`src/rtl/mc_ctrl_pkg.sv`:
```
// Shared constants and types for the multi-cycle MIPS control unit.
package mc_ctrl_pkg;

   // Primary opcodes (instruction[31:26])
   localparam logic [5:0] OP_RTYPE = 6'h00;
   localparam logic [5:0] OP_LW    = 6'h23;
   localparam logic [5:0] OP_SW    = 6'h2B;
   localparam logic [5:0] OP_BEQ   = 6'h04;
   localparam logic [5:0] OP_J     = 6'h02;
   localparam logic [5:0] OP_ADDI  = 6'h08;

   // R-type function codes (instruction[5:0])
   localparam logic [5:0] FN_ADD = 6'h20;
   localparam logic [5:0] FN_SUB = 6'h22;
   localparam logic [5:0] FN_AND = 6'h24;
   localparam logic [5:0] FN_OR  = 6'h25;
   localparam logic [5:0] FN_SLT = 6'h2A;

   // ALU operation codes seen by the datapath ALU
   localparam logic [3:0] ALU_AND = 4'b0000;
   localparam logic [3:0] ALU_OR  = 4'b0001;
   localparam logic [3:0] ALU_ADD = 4'b0010;
   localparam logic [3:0] ALU_SUB = 4'b0110;
   localparam logic [3:0] ALU_SLT = 4'b0111;

   // ALUOp encodings from the FSM to the ALU decoder
   localparam logic [1:0] ALUOP_ADD   = 2'b00;
   localparam logic [1:0] ALUOP_SUB   = 2'b01;
   localparam logic [1:0] ALUOP_FUNCT = 2'b10;
   localparam logic [1:0] ALUOP_AND   = 2'b11;

   typedef enum logic [3:0] {
      S_IDLE   = 4'd0,
      S_FETCH  = 4'd1,
      S_DECODE = 4'd2,
      S_MEMADR = 4'd3,
      S_MEMRD  = 4'd4,
      S_MEMWB  = 4'd5,
      S_MEMWR  = 4'd6,
      S_EXEC   = 4'd7,
      S_ALUWB  = 4'd8,
      S_BRANCH = 4'd9,
      S_JUMP   = 4'd10,
      S_ADDIEX = 4'd11,
      S_ADDIWB = 4'd12
   } state_t;

endpackage

```
`src/rtl/mc_ctrl_alu_dec.sv`:
```
// ALU decoder: maps ALUOp plus R-type funct to the ALU operation code.
// Purely combinational so a pipelined core can reuse it unchanged.
module alu_dec
   import mc_ctrl_pkg::*;
#(
   parameter int FUNCT_W = 6,
   parameter int ALUC_W  = 4
) (
   input  logic [1:0]         aluop,
   input  logic [FUNCT_W-1:0] funct,
   output logic [ALUC_W-1:0]  aluctrl
);

   logic [3:0] code_s;

   // The ALU codes are 4 bits wide; a narrower port cannot carry them.
   if (ALUC_W < 4) begin : g_aluc_w_check
      $error("alu_dec: ALUC_W must be at least 4");
   end

   // Select the 4-bit ALU code from ALUOp, consulting funct only for R-type.
   always_comb begin
      code_s = ALU_ADD;
      case (aluop)
         ALUOP_ADD: code_s = ALU_ADD;
         ALUOP_SUB: code_s = ALU_SUB;
         ALUOP_AND: code_s = ALU_AND;
         ALUOP_FUNCT: begin
            case (funct)
               FUNCT_W'(FN_ADD): code_s = ALU_ADD;
               FUNCT_W'(FN_SUB): code_s = ALU_SUB;
               FUNCT_W'(FN_AND): code_s = ALU_AND;
               FUNCT_W'(FN_OR):  code_s = ALU_OR;
               FUNCT_W'(FN_SLT): code_s = ALU_SLT;
               default:          code_s = ALU_ADD;
            endcase
         end
         default: code_s = ALU_ADD;
      endcase
   end

   assign aluctrl = ALUC_W'(code_s);

endmodule

```
`src/rtl/mc_ctrl.sv`:
```
// Multi-cycle MIPS control unit. A Moore FSM sequences each instruction
// over 3-5 clocks; the datapath strobes decode from the state register,
// with only the memory-completion strobes gated by mem_ready.
module mc_ctrl
   import mc_ctrl_pkg::*;
#(
   parameter int OP_W          = 6,
   parameter int FUNCT_W       = 6,
   parameter int ALUC_W        = 4,
   parameter int MEM_HANDSHAKE = 1
) (
   input  logic               clk,
   input  logic               rst_n,
   input  logic [OP_W-1:0]    opcode,
   input  logic [FUNCT_W-1:0] funct,
   input  logic               mem_ready,
   output logic               PCWrite,
   output logic               PCWriteCond,
   output logic               IorD,
   output logic               MemRead,
   output logic               MemWrite,
   output logic               IRWrite,
   output logic               MemtoReg,
   output logic               RegDst,
   output logic               RegWrite,
   output logic               ALUSrcA,
   output logic [1:0]         ALUSrcB,
   output logic [1:0]         PCSrc,
   output logic [ALUC_W-1:0]  ALUCtrl,
   output logic               illegal_op,
   output logic               instr_done
);

   state_t     state_r;
   logic       is_sw_r;
   logic       rdy_s;
   logic       op_known_s;
   logic [1:0] aluop_s;

   // Without the handshake every memory access completes in one cycle.
   assign rdy_s = (MEM_HANDSHAKE != 0) ? mem_ready : 1'b1;

   // Classify the opcode so DECODE can flag anything it cannot sequence.
   always_comb begin
      op_known_s = 1'b0;
      case (opcode)
         OP_W'(OP_RTYPE): op_known_s = 1'b1;
         OP_W'(OP_LW):    op_known_s = 1'b1;
         OP_W'(OP_SW):    op_known_s = 1'b1;
         OP_W'(OP_BEQ):   op_known_s = 1'b1;
         OP_W'(OP_J):     op_known_s = 1'b1;
         OP_W'(OP_ADDI):  op_known_s = 1'b1;
         default:         op_known_s = 1'b0;
      endcase
   end

   // State sequencing; lw/sw is remembered in DECODE because the opcode
   // is only guaranteed stable there.
   always_ff @(posedge clk or negedge rst_n) begin
      if (!rst_n) begin
         state_r <= S_IDLE;
         is_sw_r <= 1'b0;
      end else begin
         case (state_r)
            S_IDLE:   state_r <= S_FETCH;
            S_FETCH:  state_r <= rdy_s ? S_DECODE : S_FETCH;
            S_DECODE: begin
               is_sw_r <= (opcode == OP_W'(OP_SW));
               case (opcode)
                  OP_W'(OP_RTYPE): state_r <= S_EXEC;
                  OP_W'(OP_LW):    state_r <= S_MEMADR;
                  OP_W'(OP_SW):    state_r <= S_MEMADR;
                  OP_W'(OP_BEQ):   state_r <= S_BRANCH;
                  OP_W'(OP_J):     state_r <= S_JUMP;
                  OP_W'(OP_ADDI):  state_r <= S_ADDIEX;
                  default:         state_r <= S_FETCH;
               endcase
            end
            S_MEMADR: state_r <= is_sw_r ? S_MEMWR : S_MEMRD;
            S_MEMRD:  state_r <= rdy_s ? S_MEMWB : S_MEMRD;
            S_MEMWR:  state_r <= rdy_s ? S_FETCH : S_MEMWR;
            S_EXEC:   state_r <= S_ALUWB;
            S_ADDIEX: state_r <= S_ADDIWB;
            S_MEMWB:  state_r <= S_FETCH;
            S_ALUWB:  state_r <= S_FETCH;
            S_BRANCH: state_r <= S_FETCH;
            S_JUMP:   state_r <= S_FETCH;
            S_ADDIWB: state_r <= S_FETCH;
            default:  state_r <= S_IDLE;
         endcase
      end
   end

   // Datapath strobes per state. States that do not use the ALU select
   // ALUOp 11 so ALUCtrl reads 0000 like every other idle strobe.
   always_comb begin
      PCWrite     = 1'b0;
      PCWriteCond = 1'b0;
      IorD        = 1'b0;
      MemRead     = 1'b0;
      MemWrite    = 1'b0;
      IRWrite     = 1'b0;
      MemtoReg    = 1'b0;
      RegDst      = 1'b0;
      RegWrite    = 1'b0;
      ALUSrcA     = 1'b0;
      ALUSrcB     = 2'b00;
      PCSrc       = 2'b00;
      illegal_op  = 1'b0;
      instr_done  = 1'b0;
      aluop_s     = ALUOP_AND;
      case (state_r)
         S_FETCH: begin
            MemRead = 1'b1;
            ALUSrcB = 2'b01;
            aluop_s = ALUOP_ADD;
            IRWrite = rdy_s;
            PCWrite = rdy_s;
         end
         S_DECODE: begin
            ALUSrcB    = 2'b11;
            aluop_s    = ALUOP_ADD;
            illegal_op = ~op_known_s;
         end
         S_MEMADR: begin
            ALUSrcA = 1'b1;
            ALUSrcB = 2'b10;
            aluop_s = ALUOP_ADD;
         end
         S_MEMRD: begin
            MemRead = 1'b1;
            IorD    = 1'b1;
         end
         S_MEMWB: begin
            RegWrite   = 1'b1;
            MemtoReg   = 1'b1;
            instr_done = 1'b1;
         end
         S_MEMWR: begin
            MemWrite   = 1'b1;
            IorD       = 1'b1;
            instr_done = rdy_s;
         end
         S_EXEC: begin
            ALUSrcA = 1'b1;
            aluop_s = ALUOP_FUNCT;
         end
         S_ALUWB: begin
            RegWrite   = 1'b1;
            RegDst     = 1'b1;
            instr_done = 1'b1;
         end
         S_BRANCH: begin
            ALUSrcA     = 1'b1;
            aluop_s     = ALUOP_SUB;
            PCWriteCond = 1'b1;
            PCSrc       = 2'b01;
            instr_done  = 1'b1;
         end
         S_JUMP: begin
            PCWrite    = 1'b1;
            PCSrc      = 2'b10;
            instr_done = 1'b1;
         end
         S_ADDIEX: begin
            ALUSrcA = 1'b1;
            ALUSrcB = 2'b10;
            aluop_s = ALUOP_ADD;
         end
         S_ADDIWB: begin
            RegWrite   = 1'b1;
            instr_done = 1'b1;
         end
         default: begin
            aluop_s = ALUOP_AND;
         end
      endcase
   end

   alu_dec #(
      .FUNCT_W (FUNCT_W),
      .ALUC_W  (ALUC_W)
   ) u_alu_dec (
      .aluop   (aluop_s),
      .funct   (funct),
      .aluctrl (ALUCtrl)
   );

endmodule

```
`config.mk`:
```
export PLATFORM = asap7
export DESIGN_NAME = mc_ctrl
export DESIGN_NICKNAME = d
export VERILOG_FILES = /design/src/rtl/mc_ctrl_pkg.sv /design/src/rtl/mc_ctrl_alu_dec.sv /design/src/rtl/mc_ctrl.sv
export SDC_FILE = /design/constraint.sdc
export NUM_CORES = 1
export LEC_CHECK = 0
export ABC_AREA = 1
export ABC_CLOCK_PERIOD_IN_PS = 280
export BUFFER_PORTS_ARGS = -buffer_cell BUFx4_ASAP7_75t_R
export CORE_UTILIZATION = 46
export CORNER = TC
export DETAILED_ROUTE_END_ITERATION = 10
export GPL_TIMING_DRIVEN = 0
export PLACE_DENSITY_LB_ADDON = 0.05
export SETUP_SLACK_MARGIN = 10.0
export SKIP_LAST_GASP = 1
export SYNTH_ARGS = -nofsm -noshare
export SYNTH_HDL_FRONTEND = slang
export SYNTH_HIERARCHICAL = 1
export SYNTH_MINIMUM_KEEP_SIZE = 0
export SYNTH_SLANG_ARGS = --single-unit
```
`constraint.sdc`:
```
# times in ps, capacitances in fF
create_clock -name clk -period 280 [get_ports clk]
set_input_delay 14 -clock clk [delete_from_list [all_inputs] [get_ports clk]]
set_output_delay 14 -clock clk [all_outputs]
set_load 0.5 [all_outputs]
```
# After elaboration in Yosys (flattened, before gate mapping)
# Cells that the tools add are included.
totals:
  out_inout_bits: 20
  inputBits: 15
  word_cells: 64
  reg_bits: 5
classes:
  n_bitwise: 1
  muxes: 24
  n_reduce_logical: 13
  n_eq_ne: 24
ops:
  columns: ["op", "n"]
  rows:
  - ["== test 6 bit (second input constant)", 6]
  - ["one-hot mux 4 bit (8 select lines)", 1]
  - ["== test 4 bit (second input constant)", 5]
  - ["one-hot mux 4 bit (5 select lines)", 1]
  - ["== test 4 x 3 -> 1 bit (second input constant)", 4]
  - ["one-hot mux 4 bit (4 select lines)", 1]
  - ["2-to-1 mux 1 bit", 12]
  - ["one-hot mux 2 bit (3 select lines)", 2]
  - ["one-hot mux 3 bit (4 select lines)", 1]
  - ["OR reduction 6 bit", 2]
  - ["== test 4 x 2 -> 1 bit (second input constant)", 2]
  - ["OR reduction 2 bit", 4]
  - ["OR reduction 4 bit", 2]
  - ["== test 6 x 2 -> 1 bit (second input constant)", 1]
  - ["== test 6 x 3 -> 1 bit (second input constant)", 1]
  - ["== test 6 x 4 -> 1 bit (second input constant)", 1]
  - ["logical NOT 6 bit", 1]
  - ["OR reduction 5 bit", 1]
  - ["== test 2 bit (second input constant)", 2]
  - ["== test 4 x 1 -> 1 bit (second input constant)", 1]
  - ["logical NOT 4 bit", 1]
  - ["2-to-1 mux 2 bit", 2]
  - ["one-hot mux 1 bit (2 select lines)", 2]
  - ["one-hot mux 2 bit (2 select lines)", 1]
  - ["other kinds (5)", 5]

# Longest topological paths before layout
depth:
  word_depth: 5
  ltp_mapped: 11
  mapped_depth_nobuf: 10

# Hierarchy
# Netlist, hierarchy kept.
by_module_without_submodules:
  columns: ["module", "seq_area_each_um2", "area_each_um2", "instances", "cells_each"]
  rows:
  - ["mc_ctrl", 1.895, 10.716, 1, 99]
  - ["alu_dec", 0.000, 2.464, 1, 26]

# Worst setup path before layout
# No wires, ideal clock.
synth_path:
  kind: "register to output"
  startpoint: "register state_r[0]"
  endpoint: "output port ALUCtrl[2]"
  arrival_ps: 264.4
  path_stages_with_launch: 11
  n_path_buf: 1
  required_ps: 266.0
  setup_slack_ps: 1.6
  path_cell_list: "DFFASRHQNx1 INVx2 NOR2x1 AND2x4 AO21x1 BUFx6f OAI21x1 INVx2 NAND2x1 NOR2x1 AO21x2"
synth_between:
  elab_chain_cells: 5
  elab_cells_between_ends: 13
  cone_classes: "9 x eq/ne; 2 x mux; 2 x reduce/logical"
synth_rtl:
  columns: ["element", "line_no", "rtl"]
  rows:
  - ["start: declaration", "mc_ctrl.sv:34", "state_t state_r;"]
  - ["start signal: assignment", "mc_ctrl.sv:66", "S_FETCH: state_r <= rdy_s ? S_DECODE : S_FETCH;"]
  - ["start signal: assignment", "mc_ctrl.sv:79", "S_MEMADR: state_r <= is_sw_r ? S_MEMWR : S_MEMRD;"]
  - ["start signal: assignment", "mc_ctrl.sv:80", "S_MEMRD: state_r <= rdy_s ? S_MEMWB : S_MEMRD;"]
  - ["== test 4 bit, or another cell as far along", "mc_ctrl.sv:112", "case (state_r)"]
  - ["OR reduction 4 bit (no line)", null, null]
  - ["one-hot mux 2 bit (3 select lines) *", "mc_ctrl.sv:112", null]
  - ["via aluop_s[0]", "mc_ctrl.sv:38", "logic [1:0] aluop_s;"]
  - ["== test 2 bit, or another cell as far along", "mc_ctrl_alu_dec.sv:24", "case (aluop)"]
  - ["one-hot mux 4 bit (4 select lines) *", "mc_ctrl_alu_dec.sv:24", null]
  - ["end: declaration", "mc_ctrl.sv:29", "output logic [ALUC_W-1:0] ALUCtrl,"]
# Mark *: on every way through the listed nets, which the timed path passes. The rest lies on a longest branch. The select of a mux whose other input is x is not followed.

# Final worst setup path
layout_path:
  startpoint: "register state_r[3]"
  endpoint: "output port ALUCtrl[2]"
# The elaborated chain is that of the path after synthesis.

==> Flow_metrics.wiki <==
{| class="wikitable"
! Metric !! Value
|-
| Cell with the most instances on the worst path || BUFx6f_ASAP7_75t_R
|-
| CP Cell Sequence || BUFx6f -> NAND2x2 -> INVx3 -> AND2x4 -> AO21x1 -> BUFx6f -> OAI21x1 -> INVx2 -> NAND2x2 -> NOR2x1 -> AO21x2 -> BUFx6f
|-
| Sinks on Clock Net || 5
|-
| Final estimated routing congestion in global placement || 0.480
|-
| Initial cell density of the core || 0.485
|-
| Final routed DRC violation total || 0
|-
| Overall track demand over capacity in global routing || 0.0611
|-
| Arrival time at the worst endpoint || 301 ps
|-
| Total of flip-flops plus latches after synthesis || 5
|-
| TritonCTS clock tree || built
|-
| Share of the cycle needed by the critical path after routing || 1.12
|-
| Number of global-route vias before repair || 1138
|-
| Violated checks || setup timing
|-
| Start point of the critical path || state_r[3]
|-
| Number of nets at the end of the flow || 203
|-
| Synthesis-to-finish area growth || 55.9%
|-
| Distinct cell type count of the synthesized netlist || 24
|-
| # Max-Cap Violations || 0
|-
| Count of placed standard cells in the final layout, fillers left out || 225
|-
| Worst-path fanout max || 4
|-
| Endpoints failing setup || 3
|-
| Net switching power || 155 µW
|-
| Total inserted antenna cells || 0
|-
| Share of final-layout standard cells stronger than drive strength 1 || 0.497
|-
| R2R Path Start || state_r[3]
|-
| Clock share of power || 0.061
|-
| Largest net degree at the start of global routing || 7
|-
| Share of total power consumed by net switching || 0.420
|-
| Internal power || 214 µW
|-
| Synth area leaders || NOR2x1_ASAP7_75t_R, DFFASRHQNx1_ASAP7_75t_R, NAND3x1_ASAP7_75t_R
|-
| Post-synthesis cell area || 13.2 µm²
|-
| Peak supply drop || 11.1 mV
|-
| Kind of start point of the critical path || flip-flop
|-
| Die footprint || 54.1 µm²
|-
| Cell Pwr Density || 18000 mW/mm²
|-
| GRT Residual Overflow || 0
|-
| Worst-case headroom to the max-slew limit || 0.843
|-
| Critical path class || reg2out
|-
| Router iterations before antenna repair || 2
|-
| Worst hold-check slack || 7.32 ps
|-
| Source-to-sink clock delay at the later pin of the worst-skew pair || 35 ps
|-
| Number of vias per cell || 4.82
|-
| Post-detail-place hpwl || 208 µm
|-
| Num CTS Buffers || 3
|-
| Worst-margin pin slew || 50.1 ps
|-
| Sequential Power Share || 0.082
|-
| Library cell occupying the most area in the post-synthesis netlist || NOR2x1_ASAP7_75t_R
|-
| CTS Root Buffer Type || BUFx2_ASAP7_75t_R
|-
| # IOs || 35
|-
| CTS H-tree depth || 1
|-
| First-pass GRT wire length || 428 µm
|-
| Standard-cell rows || 19
|-
| Avg Cell Area, Syn || 0.105 µm²
|-
| Buffers on Ports || 33
|-
| Post-place setup slack || -26.7 ps
|-
| Synth top cells by count || NOR2x1_ASAP7_75t_R, INVx1_ASAP7_75t_R, NAND2x1_ASAP7_75t_R
|-
| Vertical die dimension || 7.35 µm
|-
| DIE WIDTH || 7.35 µm
|-
| Number of DRC violations after detailed-routing iteration 0 || 43
|-
| Total core area || 27.1 µm²
|-
| Time the worst path needs with I/O delays and setup || 315 ps
|-
| Detailed-route wire length || 246 µm
|-
| Setup clock skew after layout || 1.75 ps
|-
| Placed instance count || 200
|-
| Fmax achieved || 3180 MHz
|-
| Required time at the worst-slack endpoint || 266 ps
|-
| Via count || 1085
|-
| Sequential cell area fraction in the yosys report || 0.144
|-
| Ys async rst share || 1.00
|-
| WL/cell || 1.09 µm
|-
| Peak per-stage delay on the critical path || 58 ps
|-
| Leakage power figure || 20.7 nW
|-
| Clock transition at the registers of the reported paths || 12 ps
|-
| Total Power || 370 µW
|-
| Area share of the leading cell type in the synthesized netlist || 0.153
|-
| Tightest Hold Check Type || in2async
|-
| Number of hold violations in the final report || 0
|-
| CP max stage cell || DFFASRHQNx1_ASAP7_75t_R
|-
| Final Max Slew Viols || 0
|-
| Worst setup slack after layout || -34.6 ps
|-
| Main flop type after synthesis || DFFASRHQNx1_ASAP7_75t_R
|-
| Final core utilization || 0.757
|-
| Most frequently used cell type in the post-synthesis netlist || NOR2x1_ASAP7_75t_R
|-
| Total of warnings raised by yosys || 33
|-
| Unrepaired setup endpoints after global routing || true
|-
| Antenna-violating nets left || 0
|-
| Maximum root-to-sink buffer count || 2
|-
| Combinational fraction of design power || 0.857
|-
| Worst setup EP type || output port
|-
| Run status || finished with violations
|-
| Mapped Cells || 125
|}
[state kept, by name (all words and copies together) (netlist names)]
register  cells
is_sw_r       1
state_r       4
[cell families after synthesis]
| logic type | count (synthesis) | share of synthesized area |
|---|---|---|
| other cells | 2 | 0.00664 |
| xor+xnor | 1 | 0.0122 |
| flops | 5 | 0.144 |
| simple gates | 66 | 0.543 |
| compound gates | 18 | 0.143 |
| buf+inv | 33 | 0.152 |
[critical path: cells and delay by family (launching register included)]
| kind | cells | cell delay, ps |
|---|---|---|
| DFF | 1 | 58 |
| AOI/OAI and AO/OA | 3 | 63 |
| and+or+nand+nor | 4 | 59 |
| buffers and inverters | 5 | 83 |
[worst paths after layout]
check                                  end  cells past startpoint  slack [ps]
worst max-delay path            ALUCtrl[2]                     12         -35
max in group asynchronous          is_sw_r                      3         257
worst min-delay path            state_r[0]                      3           7
min in group clk                state_r[0]                      4          30
worst min register to register     is_sw_r                      2          77
worst max register to register  state_r[0]                      8          69
[power groups by stage]
stage	Clock (mW)	Sequential (mW)	Combinational, mW
CTS	0.0226	0.0302	0.306
global route	0.0233	0.0308	0.331
global placement	0	0.0345	0.241
finish	0.0225	0.0304	0.317
detailed placement	0	0.0347	0.242
floorplan	0	0.0342	0.169
[cells in the final DEF (no fill, tap or decap), drive strengths merged]
cell       instances
INV               28
DFFASRHQN          5
AND2               8
NOR2              26
TIELO              1
BUF               63
TIEHI              5
NAND3              9
AND3               3
AOI21              2
NAND2             17
AO21               8
NOR3               2
XOR2               1
OR3                1
OAI21              8
[stage by stage]
| step | instance area (µm²) | setup TNS [ps] |
|---|---|---|
| 4_1_cts | 20.1 | -85.4 |
| 3_3_place_gp | 17.9 | -24.5 |
| 3_5_place_dp | 17.9 | -30.0 |
| 2_1_floorplan | 13.5 | 0 |
| 6_report | 20.5 | -89.1 |
| 5_1_grt | 20.5 | -113 |
[metal layers]
layer	GRT usage	vias up	routed length, µm
M1	-	490	-
M2	0.123	524	88
M3	0.131	51	119
M4	0.0177	20	22
M5	0.0247	0	16
M6	0	0	0
M7	0	-	0
[layout make-up]
type | instances | area [µm²]
multi-input combinational | 85 | 9.55
fill | 158 | 6.60
timing repair buffer | 54 | 5.42
sequential | 5 | 1.90
inverter | 28 | 1.43
tap | 38 | 1.11
buffer | 5 | 0.583
clock buffer | 4 | 0.292
tie | 6 | 0.262
[what timing repair did]
| item | in CTS | in global routing |
|---|---|---|
| setup buffers | 15 | 4 |
| endpoints found under the hold margin | 5 | 0 |
| gates resized for setup | 7 | 2 |
| hold buffers | 2 | 0 |
| pin swaps | 8 | 1 |
| endpoints found under the setup margin | 3 | 6 |
No activity file was read; power rests on OpenSTA's default activity.
